--- src/rtl/img_mem_responder.sv ---
// Image-memory responder: splits each 32-bit processor access into two 16-bit
// halfword accesses and stalls the processor until the word is complete.
module img_mem_responder #(
  parameter int          MBUS   = 32,
  parameter int          DBITS  = 16,
  parameter int          ABITS  = 15,
  parameter logic [15:0] REGION = 16'h0001
) (
  input  logic             clk,
  input  logic             rst,
  input  logic [MBUS-1:0]  addr,
  input  logic [MBUS-1:0]  wdata,
  input  logic             we,
  input  logic             re,
  output logic [MBUS-1:0]  rdata,
  output logic             stall,
  output logic             mem_en,
  output logic             mem_we,
  output logic             mem_re,
  output logic [ABITS-1:0] mem_addr,
  output logic [DBITS-1:0] mem_wdata,
  input  logic [DBITS-1:0] mem_rdata,
  output logic             err
);

  localparam int WBITS = ABITS - 1;

  typedef enum logic [2:0] {
    IDLE, WR_LO, WR_HI, RD_LO, RD_HI, RD_CAP, DONE
  } state_t;

  state_t             state_reg, state_next;
  logic [WBITS-1:0]   w_reg;
  logic [DBITS-1:0]   wdata_hi_reg;
  logic [DBITS-1:0]   lo_buf;
  logic               hit;
  logic               mem_we_next, mem_re_next;
  logic [ABITS-1:0]   mem_addr_next;
  logic [DBITS-1:0]   mem_wdata_next;

  // Byte offset is ignored: only whole-word accesses exist on this path.
  logic unused_addr_bits;
  assign unused_addr_bits = &{1'b0, addr[1:0]};

  assign hit = (we | re) & (addr[MBUS-1:16] == REGION);

  // Held-in-reset requests must not stall the processor.
  assign stall = rst & (((state_reg == IDLE) & hit) |
                        ((state_reg != IDLE) & (state_reg != DONE)));

  always_comb begin
    state_next     = state_reg;
    mem_we_next    = 1'b0;
    mem_re_next    = 1'b0;
    mem_addr_next  = mem_addr;
    mem_wdata_next = mem_wdata;
    case (state_reg)
      IDLE: begin
        if (hit) begin
          state_next    = we ? WR_LO : RD_LO;
          mem_we_next   = we;
          mem_re_next   = ~we;
          mem_addr_next = {addr[WBITS+1:2], 1'b0};
          if (we) mem_wdata_next = wdata[DBITS-1:0];
        end
      end
      WR_LO: begin
        state_next     = WR_HI;
        mem_we_next    = 1'b1;
        mem_addr_next  = {w_reg, 1'b1};
        mem_wdata_next = wdata_hi_reg;
      end
      WR_HI:  state_next = DONE;
      RD_LO: begin
        state_next    = RD_HI;
        mem_re_next   = 1'b1;
        mem_addr_next = {w_reg, 1'b1};
      end
      RD_HI:  state_next = RD_CAP;
      RD_CAP: state_next = DONE;
      DONE:   state_next = IDLE;
      default: state_next = IDLE;
    endcase
  end

  always_ff @(posedge clk or negedge rst) begin
    if (!rst) begin
      state_reg    <= IDLE;
      w_reg        <= '0;
      wdata_hi_reg <= '0;
      lo_buf       <= '0;
      rdata        <= '0;
      err          <= 1'b0;
      mem_en       <= 1'b0;
      mem_we       <= 1'b0;
      mem_re       <= 1'b0;
      mem_addr     <= '0;
      mem_wdata    <= '0;
    end else begin
      state_reg <= state_next;
      mem_we    <= mem_we_next;
      mem_re    <= mem_re_next;
      mem_en    <= mem_we_next | mem_re_next;
      mem_addr  <= mem_addr_next;
      mem_wdata <= mem_wdata_next;
      if (state_reg == IDLE && hit) begin
        w_reg        <= addr[WBITS+1:2];
        wdata_hi_reg <= wdata[2*DBITS-1:DBITS];
        if (we && re) err <= 1'b1;
      end
      // Read data lands one cycle after each strobe: low half in RD_HI,
      // high half in RD_CAP, where the full word is assembled for DONE.
      if (state_reg == RD_HI)  lo_buf <= mem_rdata;
      if (state_reg == RD_CAP) rdata  <= {mem_rdata, lo_buf};
    end
  end

endmodule

--- config.mk ---
export PLATFORM = asap7
export DESIGN_NAME = img_mem_responder
export DESIGN_NICKNAME = d
export VERILOG_FILES = /design/src/rtl/img_mem_responder.sv
export SDC_FILE = /design/constraint.sdc
export NUM_CORES = 1
export LEC_CHECK = 0
export BUFFER_PORTS_ARGS = -buffer_cell BUFx3_ASAP7_75t_R
export CORE_UTILIZATION = 46
export CORNER = BC
export CTS_CLUSTER_SIZE = 14
export DETAILED_ROUTE_END_ITERATION = 10
export PLACE_DENSITY_LB_ADDON = 0.08
export SYNTH_ARGS = -nofsm -noshare
export SYNTH_HDL_FRONTEND = slang
export SYNTH_SLANG_ARGS = --single-unit
--- constraint.sdc ---
# times in ps, capacitances in fF
create_clock -name clk -period 215 [get_ports clk]
set_input_delay 32.25 -clock clk [delete_from_list [all_inputs] [get_ports clk]]
set_output_delay 32.25 -clock clk [all_outputs]
set_load 5 [all_outputs]
-- Yosys cells after proc, flatten, opt, wreduce, memory -nomap -nowiden
Index checks and enable logic that the tools add are counted.
- equal/unequal tests: 9
- mux-type cells: 12
- bitwise gates (word level): 8
- reductions and logical operators: 11
- operator list (kind ; count):
    $mux 16 ; 2
    $pmux 16 s2 ; 1
    $pmux 15 s2 ; 1
    $eq 16x1->1 const B ; 1
    $mux 15 ; 1
    $pmux 3 s5 ; 1
    $eq 3x2->1 const B ; 2
    $eq 3x3->1 const B ; 2
    $and 1x1->1 ; 4
    $ne 2x2->1 const B ; 2
    $pmux 1 s2 ; 2
    $reduce_and 2->1 ; 2
    $reduce_bool 2->1 ; 2
    $reduce_or 2->1 ; 2
    $eq 3x1->1 const B ; 1
    $logic_not 3->1 ; 1
    $mux 3 ; 1
    $ne 3x3->1 const B ; 1
    $or 1x1->1 ; 3
    $reduce_and 3->1 ; 1
    $reduce_bool 3->1 ; 1
    $logic_and 1x1->1 ; 2
    $mux 1 ; 2
    $mux 2 ; 1
    $not 1->1 ; 1
- register bits: 116
- word-level logic and storage cells: 51

-- Depth between registers and ports, before layout
Gate-level depths: netlist of the first run.
- word-level depth: 5
- depth in mapped cells: 7

-- Worst setup path before layout of the first run
No wires, ideal clock.
- path kind: reg-to-reg
- start point: reg state_reg[2]
- end point: reg mem_wdata[5]
- setup time: 14.8 ps
- data arrival time: 191.4 ps
- data required time: 200.2 ps
- slack: 8.8 ps
- cell stages (with the launch flop): 7
- clock period less this slack: 206.2 ps
- path through: DFFASRHQNx1 INVx1 OR3x1 BUFx2 BUFx2 NAND2x1 OA211x2
- longest elaborated chain between the ends: 3
- elaborated cells on any way between the ends: 7
- RTL lines (what ; RTL line ; source):
    from (decl) ; 32 ; state_t state_reg, state_next;
    from (signal assigned) ; 100 ; state_reg <= state_next;
    $eq 3x1->1 / $logic_not 3->1 (equally long branches) ; 57 ; case (state_reg)
    $reduce_bool 2->1 (no source line) / $ne 2x2->1 (equally long branches) ; -- ;
    $reduce_and 3->1 (no source line) ; -- ;
    to (signal assigned) ; 105 ; mem_wdata <= mem_wdata_next;
    to (decl) ; 21 ; output logic [DBITS-1:0] mem_wdata,
Parallel ways exist; a longest one is shown, timed or not.
A chain may end at the register's enable or synchronous reset.

-- Final worst setup path of the first run
- start point: reg state_reg[0]
- end point: out stall
- longest elaborated chain between the ends: 4
- elaborated cells on any way between the ends: 7
- RTL lines (what ; RTL line ; source):
    $ne 3x3->1, or another cell as far along ; 49 ; ((state_reg != IDLE) & (state_reg != DONE)));
    $and 1x1->1, on equally long branches ; 49, 48 ;
    $or 1x1->1 (*) ; 48 ; assign stall = rst & (((state_reg == IDLE) & hit) |
    $and 1x1->1 (*) ; 48 ;
    to (decl) ; 16 ; output logic stall,
Mark *: on every way between the ends. The rest lies on a longest branch, timed or not.

==> run summary, run 1 <==
Status = finished, violations left
Failing checks = negative setup slack
Fin area = 110 sq um
Crit path DAT = 191 ps
Final cycle utilization of the critical path = 1.04
Post-DR wirelength/cell = 1.84 um
Pleak = 57.8 nW
Cell Area, Synth = 81.0 sq um
CTS tree = built
Fin nets = 956
Top Ports = 152
Final hold vios = 0
Placed standard-cell area = 101 sq um
Worst Hold Class = primary input to async pin
CTS Buffer Depth = 2
Max rail drop VDD = 0.0124 V
CTS root buf = BUFx4
Largest net degree at the start of global routing = 117
Share of layout cells above drive strength 1 = 0.421
Vias in the first global route = 5,957
Clk_skew = 2.83 ps
Top reg by flops = rdata
DR iter-0 viols = 118
RSZ-0062 raised after global routing = yes
Layout area overhead = 36.2%
Number of unique standard cell types used by synthesis = 26
Max FFs per register = 32
# diodes = 0
Type of element capturing the critical path = output pin
Fin worst setup slack = -8.02 ps
Final setup viols = 1
CP Max Fanout = 3
Placer congestion estimate = 0.548
Most common cell after layout, fill and taps aside = BUFx3
H-tree Lvls = 4
Setup TNS = -8.02 ps
Core footprint = 171 sq um
# clock sinks = 116
Gr ovfl total = 0
Slowest stage cell, crit path = DFFASRHQNx1
Pwr/cell area = 39,900 nW/um^2
Cell count after placement = 902
Initial DRT Pass Iterations = 3
WP data required = 183 ps
Worst path cell trace = NAND3x2 -> BUFx12f -> OA211x2 -> BUFx6f
M3 Track Usage GR = 0.189
Final HPWL DP = 1240 um
Finished Layout Cells = 980
Horiz. Die Dim = 15.3 um
Final wirelength = 1800 um
Yosys reg bits = 116
Syn_area_per_cell = 0.146 sq um
Slowest cell delay on critical path = 54 ps
Die area = 233 sq um
Remaining antenna violation count = 0
Startpoint Class = flip-flop
Port bufs = 149
Vias per inst = 6.45
Peak Freq = 4480 MHz
Slew @ Worst Pin = 293 ps
Die Span Y = 15.3 um
Sequential area share after synthesis = 0.543
Synth Instances = 554
Max Transition Viols Final = 0
Slew HR = 0.0852
Ys Warns = 1
GR peak layer = M2
Most frequent cells in the layout = BUFx3 (174), DFFASRHQNx1 (116), TIEHIx1 (116)
Clock Latency Late Sink = 60 ps
M2 Usage GRT = 0.210
Global routing M4 resource utilization = 0.0421
Initial Util = 0.472
Cts bufs inserted = 17
Cell row count = 48
DRC viols = 0
Min cycle time layout = 223 ps
CP Class = flip-flop to output pin
First-pass GRT wire length = 2860 um
# Max-Cap Violations = 0
Via Count = 6,318
Reg clk slew, reported paths = 10 ps
Gr usage total = 0.0967
[routing by layer]
layer	share of wire	routed length, um
M4	0.13	239
M3	0.48	858
M7	0	0
M6	0	0
M2	0.34	621
M5	0.046	83
[through the flow]
step                power [mW]  worst slack (ps)  hold WS (ps)   util
CTS                       4.42             -9.25         0.928  0.642
global placement          3.33              8.43          42.0  0.590
global route              4.54             -14.1         0.177  0.643
detailed placement        3.35              7.43          41.9  0.590
floorplan                 2.80              8.81          15.3      -
finish                    4.40             -8.02          1.09  0.643
[where the power goes]
group	switching [mW]	internal [mW]	total, mW
clock network	0.341	0.634	0.975
registers	0.151	1.15	1.30
logic	1.12	1.00	2.12
total	1.62	2.79	4.40
[synthesized netlist by cell type]
library cell	count	share of area
OR2x2	4	0.0043
OR5x2	1	0.0016
OA211x2	33	0.048
INVx1	102	0.055
BUFx3	4	0.0043
AND2x2	17	0.018
OR3x2	4	0.0050
OR2x4	1	0.0014
AO21x1	49	0.053
NAND3x2	1	0.0036
OR3x4	1	0.0016
TIEHIx1	1	0.00054
AND3x1	3	0.0032
OR5x1	1	0.0014
OR4x1	45	0.057
NOR3x2	1	0.0036
OA21x2	47	0.059
BUFx2	27	0.024
OR4x2	6	0.0086
DFFASRHQNx1	116	0.54
OR3x1	14	0.015
BUFx6f	7	0.013
NOR2x1	19	0.021
XOR2x2	1	0.0020
NAND2x1	48	0.052
OAI21x1	1	0.0014
[critical path: cells and delay by family (launching register included)]
kind,cells,cell delay [ps]
buffers and inverters,2,30
AO/OA/AOI/OAI,1,20
flip-flops,1,54
AND/OR/NAND/NOR,1,25
[worst paths after layout]
path,slack [ps],depth (start not counted),start,endpoint
setup / recovery,-8,4,state_reg[0],stall
hold / removal,1,3,rst,state_reg[1]
setup reg to reg,5,7,state_reg[2],mem_wdata[11]
hold reg to reg,47,2,lo_buf[13],rdata[13]
max in group asynchronous,121,3,rst,w_reg[11]
min in group clk,3,3,wdata[24],wdata_hi_reg[8]
[area by class of cell]
type / instances / area (sq um)
Clock buffer: 25 / 4.84
Clock inverter: 6 / 0.467
Fill cell: 918 / 61.1
Inverter: 102 / 4.49
Multi-Input combinational cell: 297 / 29.2
Sequential cell: 116 / 44.0
Tap cell: 96 / 2.80
Tie cell: 116 / 5.07
Timing Repair Buffer: 222 / 19.5
[logic make-up (layout without fill, tap and decap cells)]
| family | Yosys count | count (layout) | share of synthesized area |
|---|---|---|---|
| AOI/OAI and AO/OA | 130 | 130 | 0.161 |
| xor gates and xnor gates | 1 | 1 | 0.00198 |
| buffers and inverters | 140 | 355 | 0.0963 |
| DFF | 116 | 116 | 0.543 |
| other | 1 | 116 | 0.000540 |
| and+or+nand+nor | 166 | 166 | 0.197 |
[timing repair]
| item | CTS | global route |
|---|---|---|
| resized for setup | 10 | 2 |
| gates cloned | 1 | 0 |
| setup buffers | 8 | 0 |
| pin swaps | 2 | 0 |
| hold buffers | 36 | 2 |
| endpoints found under the hold margin | 34 | 6 |
| endpoints found under the setup margin | 1 | 18 |
Note: power is estimated with default switching activity, not from simulation.
==> run 2: changes to the inputs <==
- GPL_TIMING_DRIVEN: default -> 0
==> run summary, run 2 (synthesis results as in run 1) <==
Status = finished, violations left
Failing checks = negative setup slack
Largest net degree at the start of global routing = 62
Startpoint Class = primary input
Clock Latency Late Sink = 60 ps
Type of element capturing the critical path = output pin
WP data required = 183 ps
Worst Hold Class = primary input to flip-flop
Wire length on M2 = 662 um
Final setup viols = 1
Most common cell after layout, fill and taps aside = BUFx3
Final hold vios = 0
Pleak = 60.1 nW
Slowest stage cell, crit path = OA211x2
H-tree Lvls = 4
Slew @ Worst Pin = 218 ps
CTS tree = built
Horiz. Die Dim = 15.3 um
Die Span Y = 15.3 um
Vias in the first global route = 5,968
Gr usage total = 0.101
Most frequent cells in the layout = BUFx3 (162), DFFASRHQNx1 (116), TIEHIx1 (116)
CTS root buf = BUFx4
DRC viols = 0
WL M3 = 910 um
Max Transition Viols Final = 0
Cts bufs inserted = 17
Core footprint = 171 sq um
Pwr/cell area = 39,700 nW/um^2
CP Max Fanout = 61
# Max-Cap Violations = 0
Top Ports = 152
Layout area overhead = 39.0%
Top delay family on crit path = buffers and inverters
Max FFs per register = 32
Placer congestion estimate = 0.561
Clk_skew = 2.74 ps
Worst path cell trace = BUFx2 -> BUFx3 -> BUFx16f -> BUFx16f -> OA211x2 -> BUFx6f
CP most frequent cell = BUFx16f
Share of layout cells above drive strength 1 = 0.435
Port bufs = 149
Final HPWL DP = 1380 um
Layout fillers = 938
# clock sinks = 116
# diodes = 0
Slew HR = 0.318
RSZ-0062 raised after global routing = yes
Max rail drop VDD = 0.00906 V
M4 routed WL = 228 um
Footprint of the multi-input gates = 29.2 sq um
CP Class = primary input to output pin
Gr ovfl total = 0
Final wirelength = 1890 um
Peak Freq = 4160 MHz
Die area = 233 sq um
Initial DRT Pass Iterations = 3
Seq. cell area = 44.0 sq um
Final cycle utilization of the critical path = 1.12
CP Buf/Inv Count = 5
Min cycle time layout = 240 ps
Reg clk slew, reported paths = 11 ps
Fin nets = 977
Via Count = 6,302
First-pass GRT wire length = 2960 um
CTS Buffer Depth = 2
Slowest cell delay on critical path = 63 ps
DR iter-0 viols = 160
Crit path DAT = 208 ps
Vias per inst = 6.29
Cell row count = 48
Place WS = -24.5 ps
Top reg by flops = rdata
Remaining antenna violation count = 0
Post-DR wirelength/cell = 1.89 um
Smallest hold slack = 2.68 ps
Initial Util = 0.472
Fin worst setup slack = -25.2 ps
-- run 2: cell count changes in the layout (fill, tap and decap cells not counted), sizes merged --
cell  change
INV       -2
BUF      +24
-- run 2: final timing paths --
check | from | end | slack (ps) | depth (start not counted)
max reg2reg | state_reg[0] | mem_wdata[9] | 4 | 7
min | wdata[27] | wdata_hi_reg[11] | 3 | 3
min in group asynchronous | rst | rdata[7] | 3 | 4
min reg2reg | lo_buf[15] | rdata[15] | 46 | 2
max | rst | stall | -25 | 6
max in group asynchronous | rst | w_reg[0] | 121 | 4
-- run 2: worst min-delay path, delay by kind of cell --
| kind | cells | cell delay (ps) |
|---|---|---|
| buf+inv | 1 | 10 |
| simple gates | 1 | 21 |
| compound gates | 1 | 12 |
-- run 2: repair_timing --
item,in CTS,in global routing
hold endpoints to repair,90,6
hold buffers,38,6
cloned,0,0
resized for setup,12,2
setup buffers,9,2
endpoints found under the setup margin,24,8
pin swaps,2,0
-- run 2: cell type report --
class,count,share of cell area
Timing Repair Buffer,206,0.159
Sequential cell,116,0.391
Tie cell,116,0.0451
Clock inverter,4,0.00298
Inverter,102,0.0400
Buffer,37,0.0307
Clock buffer,28,0.0470
Multi-Input combinational cell,297,0.260
Tap cell,96,0.0249
-- run 2: per-stage QoR --
stage               cells  total power [mW]  setup TNS, ps  instance area, sq um  utilization
floorplan             669              2.80              0                  86.0            -
global placement      914              3.36           -148                   102        0.594
detailed placement    916              3.38           -138                   102        0.598
CTS                   994              4.48          -12.4                   112        0.653
global route         1002              4.60          -18.8                   113        0.657
finish               1002              4.47          -25.2                   113        0.657
-- run 2: metal layers --
layer | up-vias | share of wire | global-route usage
M3 | 453 | 0.48 | 0.199
M4 | 98 | 0.12 | 0.0471
M1 | 2387 | - | -
M2 | 3364 | 0.35 | 0.217
M7 | - | 0 | 0
M5 | 0 | 0.046 | 0.0372
M6 | 0 | 0 | 0
-- run 2: report_power, final --
part           total [mW]  internal, mW  switching [mW]
logic                2.14         0.997            1.14
registers            1.30          1.15           0.148
clock network        1.04         0.690           0.346
total                4.47          2.84            1.63
==> run 3: changes to the inputs <==
- RECOVER_POWER: default -> 50
==> run summary, run 3 (synthesis results as in run 1) <==
Status = finished, violations left
Failing checks = negative setup slack
Final hold vios = 0
Pwr/cell area = 39,600 nW/um^2
Worst Hold Class = primary input to flip-flop
Final HPWL DP = 1380 um
RSZ-0062 raised after global routing = yes
Layout area overhead = 38.6%
Clock Latency Late Sink = 60 ps
Port bufs = 149
Pleak = 59.7 nW
Placer congestion estimate = 0.561
WL M3 = 917 um
Max Transition Viols Final = 0
CTS root buf = BUFx4
WP data required = 183 ps
CTS Buffer Depth = 2
Startpoint Class = primary input
H-tree Lvls = 4
Min cycle time layout = 232 ps
Cell row count = 48
Remaining antenna violation count = 0
Post-DR wirelength/cell = 1.89 um
Most common cell after layout, fill and taps aside = BUFx3
Vias in the first global route = 5,968
Clk_skew = 2.89 ps
DRC viols = 0
Slew HR = 0.272
First-pass GRT wire length = 2960 um
# clock sinks = 116
Die Span Y = 15.3 um
Initial Util = 0.472
Top reg by flops = rdata
CP Buf/Inv Count = 5
Worst path cell trace = BUFx2 -> BUFx2 -> BUFx16f -> BUFx16f -> OA211x2 -> BUFx6f
Fin nets = 977
CP Max Fanout = 61
Vias per inst = 6.31
RR Startpoint = state_reg[0]
Hold_sp = wdata[27]
Most frequent cells in the layout = BUFx3 (146), DFFASRHQNx1 (116), TIEHIx1 (116)
Slowest stage cell, crit path = OA211x2
Final setup viols = 8
Gr usage total = 0.101
Final cycle utilization of the critical path = 1.08
# diodes = 0
Final Core Density = 0.655
Max rail drop VDD = 0.00896 V
Top Ports = 152
Top delay family on crit path = buffers and inverters
Crit path launch = rst
Largest net degree at the start of global routing = 62
Slowest cell delay on critical path = 59 ps
Wire length on M2 = 660 um
Slew @ Worst Pin = 233 ps
Via Count = 6,322
Reg clk slew, reported paths = 11 ps
Type of element capturing the critical path = output pin
Pwr Total = 4.44 mW
Core footprint = 171 sq um
Fin worst setup slack = -17.1 ps
CTS tree = built
Gr ovfl total = 0
Initial DRT Pass Iterations = 2
M4 routed WL = 229 um
# Max-Cap Violations = 0
Horiz. Die Dim = 15.3 um
Share of layout cells above drive strength 1 = 0.435
CP Class = primary input to output pin
Peak Freq = 4310 MHz
DR iter-0 viols = 162
Final wirelength = 1900 um
Max FFs per register = 32
Cts bufs inserted = 17
Smallest hold slack = 2.52 ps
Crit path DAT = 200 ps
Die area = 233 sq um
==> run 3: what timing repair did <==
item,4_1_cts,5_1_grt
setup buffers,9,2
pin swaps,2,0
gates resized for setup,12,2
hold buffers,38,6
setup endpoints to repair,24,8
endpoints found under the hold margin,90,6
==> run 3: layer usage <==
metal | vias to the layer above | share of wire | global-route usage
M7 | - | 0 | 0
M6 | 0 | 0 | 0
M5 | 0 | 0.045 | 0.0372
M4 | 97 | 0.12 | 0.0471
M3 | 461 | 0.48 | 0.199
M2 | 3377 | 0.35 | 0.217
M1 | 2387 | - | -
==> run 3: path summary, 6_finish.rpt <==
kind                       cells past startpoint  slack (ps)                to
max                                            6         -17             stall
min                                            3           3  wdata_hi_reg[11]
max reg2reg                                    7          -1      mem_wdata[9]
min reg2reg                                    2          46         rdata[15]
max in group asynchronous                      4         116          w_reg[0]
min in group asynchronous                      4           5          rdata[7]
==> run 3: stage by stage <==
step | area (sq um) | std cells | setup WS [ps] | setup TNS (ps)
CTS | 112 | 994 | -12.4 | -12.4
detailed placement | 102 | 916 | -24.5 | -138
floorplan | 86.0 | 669 | 8.81 | 0
finish | 112 | 1002 | -17.1 | -20.8
global route | 112 | 1002 | -18.8 | -56.4
global placement | 102 | 914 | -52.5 | -148
==> run 3: worst register-to-register path: stages, from the launching register on <==
cell and delay, ps:
DFFASRHQNx1 45, BUFx3 19, NAND3x2 9, BUFx2 24, OR4x2 39, BUFx4f 22, OR4x1 28, OA211x2 26
==> run 3: power breakdown <==
group          leakage [nW]  switching [mW]  internal [mW]
clock                  5.22           0.346          0.690
sequential             12.9           0.148           1.15
combinational          41.5            1.14          0.974
total                  59.7            1.63           2.82
==> run 3: final cells by class <==
type / count / area, sq um
plain buffers: 37 / 3.38
clock buffers: 28 / 5.29
clock inverters: 4 / 0.335
fillers: 944 / 59.2
inverters: 102 / 4.51
multi-input cells: 297 / 29.2
flip-flops and latches: 116 / 44.0
well taps: 96 / 2.80
tie cells: 116 / 5.07
repair buffers: 206 / 17.7
